--- config.mk ---
export PLATFORM = asap7
export DESIGN_NAME = dds_modulator
export DESIGN_NICKNAME = d
export VERILOG_FILES = /design/src/rtl/dds_modulator.sv
export SDC_FILE = /design/constraint.sdc
export NUM_CORES = 1
export LEC_CHECK = 0
export BUFFER_PORTS_ARGS = -buffer_cell BUFx2_ASAP7_75t_R
export CAP_MARGIN = 40
export CORE_UTILIZATION = 30
export CORNER = TC
export CTS_CLUSTER_DIAMETER = 50
export DETAILED_ROUTE_END_ITERATION = 10
export MAX_ROUTING_LAYER = M5
export SETUP_SLACK_MARGIN = 20.0
export SKIP_CTS_REPAIR_TIMING = 1
export SLEW_MARGIN = 15
export SYNTH_ARGS = -nofsm -noshare
export SYNTH_HDL_FRONTEND = slang
export SYNTH_SLANG_ARGS = --single-unit
export TNS_END_PERCENT = 5
--- constraint.sdc ---
# times in ps, capacitances in fF
create_clock -name clk -period 778 [get_ports clk]
set_input_delay 77.8 -clock clk [delete_from_list [all_inputs] [get_ports clk]]
set_output_delay 77.8 -clock clk [all_outputs]
set_load 3 [all_outputs]
--- src/rtl/dds_modulator.sv ---
// dds_modulator
// Multi-mode direct digital synthesis modulator (OOK, BFSK, BPSK, CW).
// A phase accumulator driven by a per-symbol tuning word addresses a
// quarter-wave sine table; the sample goes to an offset-binary parallel DAC
// through a two-stage output pipeline.
//
// Ports:
//   clk, rst         system clock, synchronous active-high reset
//   cfg_we           load mode/ftw0/ftw1/period (taken only while idle)
//   cfg_mode         0=OOK, 1=BFSK, 2=BPSK, 3=CW
//   cfg_ftw0/1       tuning words (ftw1 used only for BFSK mark symbols)
//   cfg_period       clocks per symbol, 0 behaves as 1
//   sym_valid/data   symbol offer; sym_ready marks when it is taken
//   busy             a symbol is being transmitted
//   dac, dac_active  output sample and its "modulated" qualifier
module dds_modulator #(
    parameter int PHASE_W = 32,
    parameter int LUT_AW  = 8,
    parameter int DAC_W   = 8,
    parameter int PER_W   = 16
) (
    input  logic               clk,
    input  logic               rst,
    input  logic               cfg_we,
    input  logic [1:0]         cfg_mode,
    input  logic [PHASE_W-1:0] cfg_ftw0,
    input  logic [PHASE_W-1:0] cfg_ftw1,
    input  logic [PER_W-1:0]   cfg_period,
    input  logic               sym_valid,
    input  logic               sym_data,
    output logic               sym_ready,
    output logic               busy,
    output logic [DAC_W-1:0]   dac,
    output logic               dac_active
);

    localparam int QN = 2 ** (LUT_AW - 2);
    // mode 3 (CW) needs no decode: it never gates and never alters the phase
    localparam logic [1:0] MODE_OOK  = 2'd0;
    localparam logic [1:0] MODE_BFSK = 2'd1;
    localparam logic [1:0] MODE_BPSK = 2'd2;
    localparam logic [PER_W-1:0] PER_ONE = {{(PER_W-1){1'b0}}, 1'b1};
    localparam logic [DAC_W-1:0] MID     = {1'b1, {(DAC_W-1){1'b0}}};
    localparam logic [DAC_W-1:0] MID_M1  = {1'b0, {(DAC_W-1){1'b1}}};
    localparam longint PI_Q30 = 64'sd3373259426;  // pi * 2^30

    // Sine magnitude for table entry idx, evaluated in Q30 fixed point with
    // a Taylor series so the table is fully resolved at elaboration.
    function automatic logic [DAC_W-2:0] sine_mag(input int idx);
        longint x_q, x2_q, term_q, sum_q, amp_q;
        x_q    = (PI_Q30 * longint'(2 * idx + 1)) >>> LUT_AW;
        x2_q   = (x_q * x_q) >>> 30;
        term_q = x_q;
        sum_q  = x_q;
        for (int k = 1; k <= 12; k++) begin
            term_q = (-((term_q * x2_q) >>> 30)) / longint'((2 * k) * (2 * k + 1));
            sum_q  = sum_q + term_q;
        end
        amp_q = (sum_q * ((64'sd1 <<< (DAC_W - 1)) - 64'sd1) + 64'sd536870912) >>> 30;
        return amp_q[DAC_W-2:0];
    endfunction

    typedef enum logic [0:0] {ST_IDLE = 1'b0, ST_RUN = 1'b1} state_t;

    state_t             state_r;
    logic [PHASE_W-1:0] acc_r;
    logic [PER_W-1:0]   cnt_r;
    logic               sym_r;
    logic [1:0]         mode_r;
    logic [PHASE_W-1:0] ftw0_r;
    logic [PHASE_W-1:0] ftw1_r;
    logic [PER_W-1:0]   period_r;
    logic [1:0]         s1_quad_r;
    logic [LUT_AW-3:0]  s1_idx_r;
    logic               s1_gate_r;
    logic [DAC_W-1:0]   dac_r;
    logic               dac_active_r;

    logic [PER_W-1:0]   per_eff_s;
    logic               last_s;
    logic               ready_s;
    logic               accept_s;
    logic [PHASE_W-1:0] ftw_sel_s;
    logic               flip_s;
    logic [LUT_AW-1:0]  phase_s;
    logic [1:0]         quad_s;
    logic [LUT_AW-3:0]  idx_s;
    logic               gate_s;
    logic [DAC_W-2:0]   mag_s;
    logic [DAC_W-1:0]   sample_s;
    logic [DAC_W-2:0]   lut_s [QN];

    // Quarter-wave table, one elaboration-time constant per entry
    for (genvar g = 0; g < QN; g++) begin : g_lut
        localparam logic [DAC_W-2:0] MAG = sine_mag(g);
        assign lut_s[g] = MAG;
    end

    // Handshake, tuning-word select, phase folding and sample assembly
    always_comb begin
        if (period_r == {PER_W{1'b0}}) begin
            per_eff_s = PER_ONE;
        end else begin
            per_eff_s = period_r;
        end
        last_s = (cnt_r == (per_eff_s - PER_ONE));

        if (rst) begin
            ready_s = 1'b0;
        end else if (state_r == ST_IDLE) begin
            ready_s = 1'b1;
        end else begin
            ready_s = last_s;
        end
        accept_s = sym_valid & ready_s;

        if ((mode_r == MODE_BFSK) && sym_r) begin
            ftw_sel_s = ftw1_r;
        end else begin
            ftw_sel_s = ftw0_r;
        end

        // BPSK mark symbol: flip the phase MSB for a 180 degree shift
        flip_s  = (mode_r == MODE_BPSK) & sym_r;
        phase_s = acc_r[PHASE_W-1 -: LUT_AW] ^ {flip_s, {(LUT_AW-1){1'b0}}};
        quad_s  = phase_s[LUT_AW-1 -: 2];
        // odd quadrants walk the quarter table backwards
        idx_s   = phase_s[LUT_AW-3:0] ^ {(LUT_AW-2){quad_s[0]}};

        if (state_r == ST_IDLE) begin
            gate_s = 1'b1;
        end else if ((mode_r == MODE_OOK) && !sym_r) begin
            gate_s = 1'b1;
        end else begin
            gate_s = 1'b0;
        end

        mag_s = lut_s[s1_idx_r];
        // negative half mirrors around midscale as M-1-a so 0..2^DAC_W-1 is never exceeded
        if (s1_quad_r[1] == 1'b0) begin
            sample_s = MID + {1'b0, mag_s};
        end else begin
            sample_s = MID_M1 - {1'b0, mag_s};
        end
    end

    // Control FSM: config capture, symbol sequencing and phase accumulation
    always_ff @(posedge clk) begin
        if (rst) begin
            state_r  <= ST_IDLE;
            acc_r    <= {PHASE_W{1'b0}};
            cnt_r    <= {PER_W{1'b0}};
            sym_r    <= 1'b0;
            mode_r   <= 2'd0;
            ftw0_r   <= {PHASE_W{1'b0}};
            ftw1_r   <= {PHASE_W{1'b0}};
            period_r <= PER_ONE;
        end else begin
            if ((state_r == ST_IDLE) && cfg_we) begin
                mode_r   <= cfg_mode;
                ftw0_r   <= cfg_ftw0;
                ftw1_r   <= cfg_ftw1;
                period_r <= cfg_period;
            end
            case (state_r)
                ST_IDLE: begin
                    if (accept_s) begin
                        state_r <= ST_RUN;
                        acc_r   <= {PHASE_W{1'b0}};
                        sym_r   <= sym_data;
                        cnt_r   <= {PER_W{1'b0}};
                    end
                end
                ST_RUN: begin
                    // boundary cycle still advances with the outgoing symbol's word
                    acc_r <= acc_r + ftw_sel_s;
                    if (last_s) begin
                        cnt_r <= {PER_W{1'b0}};
                        if (accept_s) begin
                            sym_r <= sym_data;
                        end else begin
                            state_r <= ST_IDLE;
                        end
                    end else begin
                        cnt_r <= cnt_r + PER_ONE;
                    end
                end
                default: begin
                    state_r <= ST_IDLE;
                end
            endcase
        end
    end

    // Output pipeline: stage 1 holds folded phase and gate, stage 2 the sample
    always_ff @(posedge clk) begin
        if (rst) begin
            s1_quad_r    <= 2'd0;
            s1_idx_r     <= {(LUT_AW-2){1'b0}};
            s1_gate_r    <= 1'b1;
            dac_r        <= MID;
            dac_active_r <= 1'b0;
        end else begin
            s1_quad_r    <= quad_s;
            s1_idx_r     <= idx_s;
            s1_gate_r    <= gate_s;
            dac_r        <= s1_gate_r ? MID : sample_s;
            dac_active_r <= ~s1_gate_r;
        end
    end

    assign sym_ready  = ready_s;
    assign busy       = (state_r == ST_RUN);
    assign dac        = dac_r;
    assign dac_active = dac_active_r;

endmodule
[After elaboration in Yosys (flattened, before gate mapping)]
Memories as Yosys holds them, arrays and structs flattened.
Cells that the tools add are included.
Storage, ports and cells
  memory bits (read-only): 448
  word-level logic and storage cells: 59
  memories: 1
  bits in registers: 150
  output and inout port bits: 11
  bits in writable memories: 0
  bits in latches: 0
Operators by class
  add/subtract/negate cells: 5
  $lt $le $gt $ge: 1
  bitwise gates (word level): 7
  multiplexer cells: 19
  multiply operators: 0
  reduce and logical (&&, ||, !) cells: 8
  shift-type cells: 0
  equal/unequal tests: 5
  divide/modulo/power cells: 0
Memory list
  (name not given): words 64, width 7, rd ports 1, clocked after Yosys merged registers in 0, wr ports 0, line 138  | mag_s = lut_s[s1_idx_r];
Operators by type and width (count)
  32-bit 2-to-1 mux: 2
  32-bit one-hot mux with 2 select lines: 1
  16-bit 2-to-1 mux: 3
  32-bit adder: 1
  16-bit one-hot mux with 2 select lines: 1
  16-bit by 1-bit adder with 16-bit output, second input constant: 1
  16-bit == test: 1
  16-bit logical NOT: 1
  16-bit by 1-bit subtractor with 16-bit output, second input constant: 1
  7-bit 2-to-1 mux: 2
  8-bit by 7-bit adder with 8-bit output, first input constant: 1
  8-bit 2-to-1 mux: 1
  7-bit by 7-bit subtractor with 8-bit output, first input constant: 1
  8-bit bitwise XOR: 1
  7-bit >= comparator, second input constant: 1
  1-bit 2-to-1 mux: 7
  6-bit inverter with 7-bit output: 1
  6-bit bitwise XOR: 1
  1-bit one-hot mux with 2 select lines: 2
  2-bit OR reduction: 2
  1-bit logical AND: 3
  1-bit bitwise AND: 2
  2-bit by 1-bit == test with 1-bit output, second input constant: 1
  2-bit == test, second input constant: 1
  5 further kinds: 6

[Longest topological paths before layout]
Gate-level depths: netlist of the first run.
  depth in word-level cells: 10
  mapped depth: 14
  depth with buffers taken out: 13

[Least setup slack after synthesis of the first run]
OpenSTA, ideal clock, no wires.
  path type: register to register
  start point: reg mode_r[0]
  end point: reg acc_r[30]
  arrival: 485.0 ps
  buffers on the path: 1
  required time: 758.1 ps
  path slack: 273.1 ps
  library setup time: 19.9 ps
  cell stages (with the launch flop): 15
  path through: DFFHQNx1 OR2x6 BUFx3 OR3x1 AND3x1 FAx1 OR5x1 AND4x2 OA221x2 OA211x2 AOI211x1 AOI21x1 OAI21x1 AND4x1 OA31x2
Between the ends
  cells in the longest elaborated chain, start to end: 5
Ends and longest elaborated chain
  start: declaration: line 69  | logic [1:0] mode_r;
  start signal: assignment: line 160  | mode_r <= cfg_mode;
  2-bit by 1-bit == test with 1-bit output: line 117  | if ((mode_r == MODE_BFSK) && sym_r) begin
  1-bit logical AND: line 117
  32-bit 2-to-1 mux: line 117
  32-bit adder: line 176  | acc_r <= acc_r + ftw_sel_s;
  32-bit one-hot mux with 2 select lines: line 165  | case (state_r)
  end signal: assignment: line 151  | acc_r <= {PHASE_W{1'b0}};
  end signal: assignment: line 169  | acc_r <= {PHASE_W{1'b0}};
  end signal: assignment: line 176
  end: declaration: line 66  | logic [PHASE_W-1:0] acc_r;
Every way passes these cells.
A chain may end at the register's enable or synchronous reset.

[Worst setup path in the final report of the first run]
  start point: reg period_r[7]
  end point: out sym_ready
Between the ends
  cells in the longest elaborated chain, start to end: 6
Ends and longest elaborated chain
  start: declaration: line 72  | logic [PER_W-1:0] period_r;
  start signal: assignment: line 163  | period_r <= cfg_period;
  16-bit logical NOT: line 101  | if (period_r == {PER_W{1'b0}}) begin
  16-bit 2-to-1 mux (*): line 101
  16-bit by 1-bit subtractor with 16-bit output (*): line 106  | last_s = (cnt_r == (per_eff_s - PER_ONE));
  16-bit == test (*): line 106
  1-bit 2-to-1 mux (*): line 110  | end else if (state_r == ST_IDLE) begin
  1-bit 2-to-1 mux (*): line 108  | if (rst) begin
  end: declaration: line 31  | output logic sym_ready,
Every way passes the cells marked *; elsewhere a longest branch is shown, timed or not.

==> results of run 1 <==
critical path: stages, from the launching register on:
cell      delay (ps)
DFFHQNx1          70
AND3x1            68
AND4x1            59
OR3x1             26
XNOR2x2           35
OR4x1             31
OR5x1             48
NOR2x1            22
NOR2x1            41
NOR2x1            20
BUFx2             27
cell families after synthesis:
| kind of cell | synth area share (%) |
|---|---|
| flops | 29.8 |
| xor+xnor | 8.19 |
| simple gates | 26.6 |
| compound gates | 27.6 |
| buf+inv | 5.92 |
| fa+ha+maj | 1.85 |
synth_stat cells (4+ instances only):
master / instances
XOR2x2: 22
OR4x1: 20
OA21x2: 56
AO221x1: 11
NAND2x1: 120
OA211x2: 91
BUFx3: 6
AO21x1: 92
NAND3x1: 6
DFFHQNx1: 149
OA31x2: 6
NOR3x1: 15
OAI21x1: 18
AND3x1: 52
INVx1: 63
AO32x1: 10
MAJx2: 19
OAI22x1: 24
AND2x2: 62
AOI21x1: 6
OR5x1: 6
XNOR2x2: 48
OR3x1: 49
AO211x2: 7
AND4x1: 19
AND5x1: 5
BUFx2: 69
AOI22x1: 4
AOI211x1: 6
XNOR2x1: 4
OR2x2: 33
NOR2x1: 24
through the flow:
stage	hold slack (ps)	area, µm²	util [%]	cells	setup WS [ps]
2_1_floorplan	57.8	146	-	1142	273
3_3_place_gp	60.8	152	31.7	1330	199
3_5_place_dp	60.7	152	31.7	1330	189
4_1_cts	20.9	160	33.3	1362	160
5_1_grt	20.5	161	33.4	1364	142
6_report	28.0	161	33.4	1364	166
worst max-delay path by stage:
stage / to / start / cells past startpoint / slack, ps
3_3_place_gp: acc_r[25] / mode_r[1] / 11 / 199
6_report: sym_ready / period_r[7] / 10 / 166
5_1_grt: sym_ready / period_r[7] / 10 / 142
3_5_place_dp: acc_r[30] / mode_r[1] / 11 / 189
2_1_floorplan: acc_r[30] / mode_r[0] / 14 / 273
4_1_cts: sym_ready / period_r[7] / 10 / 160
area by class of cell:
class                           instances  area (µm²)
Clock buffer                           22        6.77
Clock inverter                         10        1.18
Fill cell                            2214         320
Inverter                               64        2.83
Multi-Input combinational cell        852        93.6
Sequential cell                       149        43.4
Tap cell                              162        4.72
Timing Repair Buffer                  105        8.00
where the power goes:
part           total, µW  internal, µW  switching, µW
clock network        304           193            111
logic                161          83.0           77.7
registers            270           248           21.6
registers in the layout (all words and copies together) (netlist names):
name,cells
acc_r,32
busy,1
cnt_r,16
dac,8
dac_active,1
ftw0_r,32
ftw1_r,32
mode_r,2
period_r,16
s1_gate_r,1
s1_idx_r,6
s1_quad_r,1
sym_r,1
layer usage:
layer  up-vias  routed length, µm
M1        4184                  -
M7           -                  0
M5           0                 85
M2        5892               1460
M4          83                212
M6           0                  0
M3         457               1460
==> results.toml, run 1 <==
[synthesis]
synth_flop_cell = "DFFHQNx1"
ys_seq_area_share_pct = 29.8
synth_top_area_share_pct = 29.8
ys_ff_latch = 149
yosysWarnings = 1
yosys.cell_types.count = 46
post-synth-top-area-cell = "DFFHQNx1"
syn_area_um2 = 146
postSynthCellCount = 1142
synthTopCellsByArea = "DFFHQNx1, OA211x2, NAND2x1, AO21x1, XNOR2x2"
syn_area_per_cell_um2 = 0.128
synth_nets = 1230
async_flop_share_pct = 0

[timing]
min_period_ps = 612
rsz0062_at_grt = "false"
fin_setup_tns_ps = 0
slew_viol_final = 0
slew_headroom_pct = 18.1
fin_crit_sh_pct = 78.7
hold_violations = 0
setup_viol = 0
fmax_mhz = 1630
tightest_slew_ps = 262
fin_worst_skew_ps = 7.54

[grt]
grtUsagem2_pct = 16.6
grt_pass1_vias = 9637
grt_pass1_wl_um = 4990
busiest_layer = "M2"
grt_max_degree = 109
grtUsageTotal_pct = 8.77
overflow = 0
use_m3_pct = 12.2
grt.m4_usage_pct = 2.29

[clocking]
cts.sinks = 149
numCtsBuffers = 17
cts_tree = "built"
clockBufferDepth = 2
htree_levels = 4
cts_root_buf = "BUFx8"
insertion_delay_ps = 82
path_clk_slew_ps = 14

[hold_path]
hold_end = "ftw0_r[31]"
hold_class = "in -> reg"
whs_path_depth = 2
worstHoldStart = "cfg_ftw0[31]"

[die]
core.rowCount = 81
initial_core_util_pct = 30.3
die_w_um = 24.0
core_area_um2 = 481
dieArea_um2 = 578
io_pins = 98
die_y_um = 24.0

[power_and_ir_drop]
power_uw = 735
power.leakage_uw = 0.144
power.density_nw_per_um2 = 4580
ir_worst_vdd_mv = 1.72

[final_layout]
n_antenna_cell = 0
nets = 1277
syn2layout_area_growth_pct = 10.2
final_layout_size_suffix_gt1_share_pct = 41.2
final_common_cell = "DFFHQNx1"
final_cell_mix = "DFFHQNx1, NAND2x1, BUFx2, AO21x1, OA211x2"

[setup_path]
worstSetupPathType = "reg -> out"
worstPathRequired_ps = 700
r2r-end = "acc_r[30]"
reg2reg_depth = 11
arrival_ps = 535
r2r_setup_slack_ps = 184
worstSetupStartpointType = "flop"
rr_startpoint = "mode_r[1]"
crit_fanout = 10
setup.worst_path.end_class = "output port"

[placement]
dpl.hpwl_um = 2330
port_buffers = 97
gp_congestion = 0.627

[drt]
vias = 10600
vias_per_cell = 7.78
ant_nets = 0
wl_um = 3230
first_pass_iters = 4
detail_route.wl_per_cell_um = 2.37
drc = 0
drt_iter0_drc = 247

[flow_run]
maxCapViolations = 0

[outcome]
status = "completed"
Note: power is estimated with default switching activity, not from simulation.
==> run 2, diff against run 1 <==
clock period = 610 ps   (was 778 ps; I/O delays follow)
==> run 2 against run 1 <==
Net effect: final cell count rose by 0.15%; via count fell by 1.1%; sequential share of layout area barely moved; combinational power rose by 27%; non-clock buffer count rose by 2; clock-buffer cell count fell by 1; worst hold slack got worse by 21 ps; flip-flop and latch count did not move; wire length fell by 0.34%; highest routed layer unchanged; sequential power rose by 28%.
==> results.toml, run 2 (synthesis results as in run 1) <==
[outcome]
status = "completed"

[setup_path]
rr_startpoint = "sym_r"
setup.worst_path.end_class = "output port"
r2r_setup_slack_ps = 72
r2r-end = "acc_r[25]"
worstSetupStartpointType = "flop"
worstPathRequired_ps = 549
arrival_ps = 505
crit_end = "sym_ready"
crit_start = "period_r[13]"
crit_fanout = 10
reg2reg_depth = 11
worstSetupPathType = "reg -> out"

[power_and_ir_drop]
swShare_pct = 29.6
power.leakage_uw = 0.144
p_int_uw = 642
p_comb_share_pct = 22.4
power_frac_clock_pct = 39.7
power_frac_seq_pct = 37.8
ir_worst_vdd_mv = 2.33
switchingPower_uw = 269
power.density_nw_per_um2 = 5680

[drt]
drt_iter0_drc = 277
m4_wirelength_um = 215
detail_route.wl_per_cell_um = 2.35
vias = 10500
vias_per_cell = 7.69
wl_um = 3220
drc = 0
ant_nets = 0
first_pass_iters = 4
m2_length_um = 1430
dr_wl_m3_um = 1490

[die]
initial_core_util_pct = 30.3
io_pins = 98
core_area_um2 = 481
core.rowCount = 81
die_y_um = 24.0
dieArea_um2 = 578
die_w_um = 24.0

[hold_path]
hold_class = "in -> reg"

[grt]
grt_pass1_wl_um = 5020
grt_pass1_vias = 9475
grtUsageTotal_pct = 8.81
grt_max_degree = 116
overflow = 0

[placement]
gp_congestion = 0.619
dpl.hpwl_um = 2310
dp_cells = 1332
port_buffers = 97

[clocking]
cts_tree = "built"
cts.sinks = 149
cts_root_buf = "BUFx8"
clockBufferDepth = 2
path_clk_slew_ps = 14
numCtsBuffers = 17
insertion_delay_ps = 86
htree_levels = 4

[timing]
tightest_slew_ps = 252
setup_viol = 0
fin_crit_sh_pct = 92.8
slew_headroom_pct = 21.2
min_period_ps = 566
rsz0062_at_grt = "false"
fmax_mhz = 1770
fin_worst_skew_ps = 12.8
fin_setup_tns_ps = 0
hold_violations = 0
slew_viol_final = 0

[final_layout]
n_antenna_cell = 0
syn2layout_area_growth_pct = 10.2
nets = 1279
final_cell_mix = "DFFHQNx1, NAND2x1, BUFx2, AO21x1, OA211x2"
fin_cells = 1366
n_fill_cell = 2191
fin_util_pct = 33.4
final_layout_size_suffix_gt1_share_pct = 41.8
top_regs = "acc_r x32, ftw0_r x32, ftw1_r x32"
final_common_cell = "DFFHQNx1"

[flow_run]
maxCapViolations = 0
==> run 2: cell count changes in the layout (fill, tap and decap cells not counted), moves of 2 or more <==
cell    delta
AND3x1     -3
AND3x2     +2
BUFx24     -2
BUFx3      +3
INVx6      -2
BUFx4f     +2
INVx5      +2
==> run 2: how the worst min path moves through the flow <==
stage	startpoint	endpoint	slack, ps	cells past startpoint
final	cfg_ftw1[10]	ftw1_r[10]	7	2
after global routing	cfg_ftw1[10]	ftw1_r[10]	0.8	2
after CTS	cfg_ftw1[10]	ftw1_r[10]	5	2
after detailed placement	acc_r[22]	acc_r[22]	61	1
after global placement	acc_r[22]	acc_r[22]	61	1
after floorplan	acc_r[11]	acc_r[11]	58	1
==> run 2: routing by layer <==
layer / GRT usage (%) / vias up / share of wire, %
M1: - / 4186 / -
M2: 16.8 / 5787 / 45
M3: 12.5 / 462 / 46
M4: 2.02 / 68 / 6.7
M5: 1.91 / 0 / 2.3
M6: - / 0 / 0
M7: - / - / 0
==> run 2: worst max-delay path, cell delays in order (launching register included) <==
cell and delay, ps:
DFFHQNx1 66, AND4x2 59, AND4x1 50, OR3x1 25
XNOR2x2 35, OR4x1 32, OR5x1 48, NOR2x1 26
NOR2x2 30, NOR2x1 18, BUFx2 27
==> run 2: layout make-up <==
type / count / area [µm²] / share of cell area (%)
sequential: 149 / 43.5 / 27.1
multi-input combinational: 852 / 93.8 / 58.5
inverter: 64 / 2.83 / 1.76
timing repair buffer: 107 / 8.12 / 5.06
tap: 162 / 4.72 / 2.94
clock inverter: 11 / 1.50 / 0.936
clock buffer: 21 / 6.05 / 3.77
==> run 2: power groups by stage <==
stage          combinational (µW)  clock [µW]  sequential, µW
6_report                      205         362             345
5_1_grt                       214         378             346
4_1_cts                       203         368             345
3_5_place_dp                  203           0             352
3_3_place_gp                  202           0             352
2_1_floorplan                 189           0             341
==> run 2: stage by stage <==
stage / hold WS (ps) / worst slack [ps] / total power [µW] / area [µm²]
global route: 0.751 / 20.4 / 938 / 161
global placement: 61.2 / 90.6 / 554 / 153
floorplan: 57.8 / 105 / 530 / 146
CTS: 4.80 / 4.25 / 915 / 160
finish: 6.86 / 43.7 / 911 / 161
detailed placement: 60.9 / 79.5 / 555 / 153
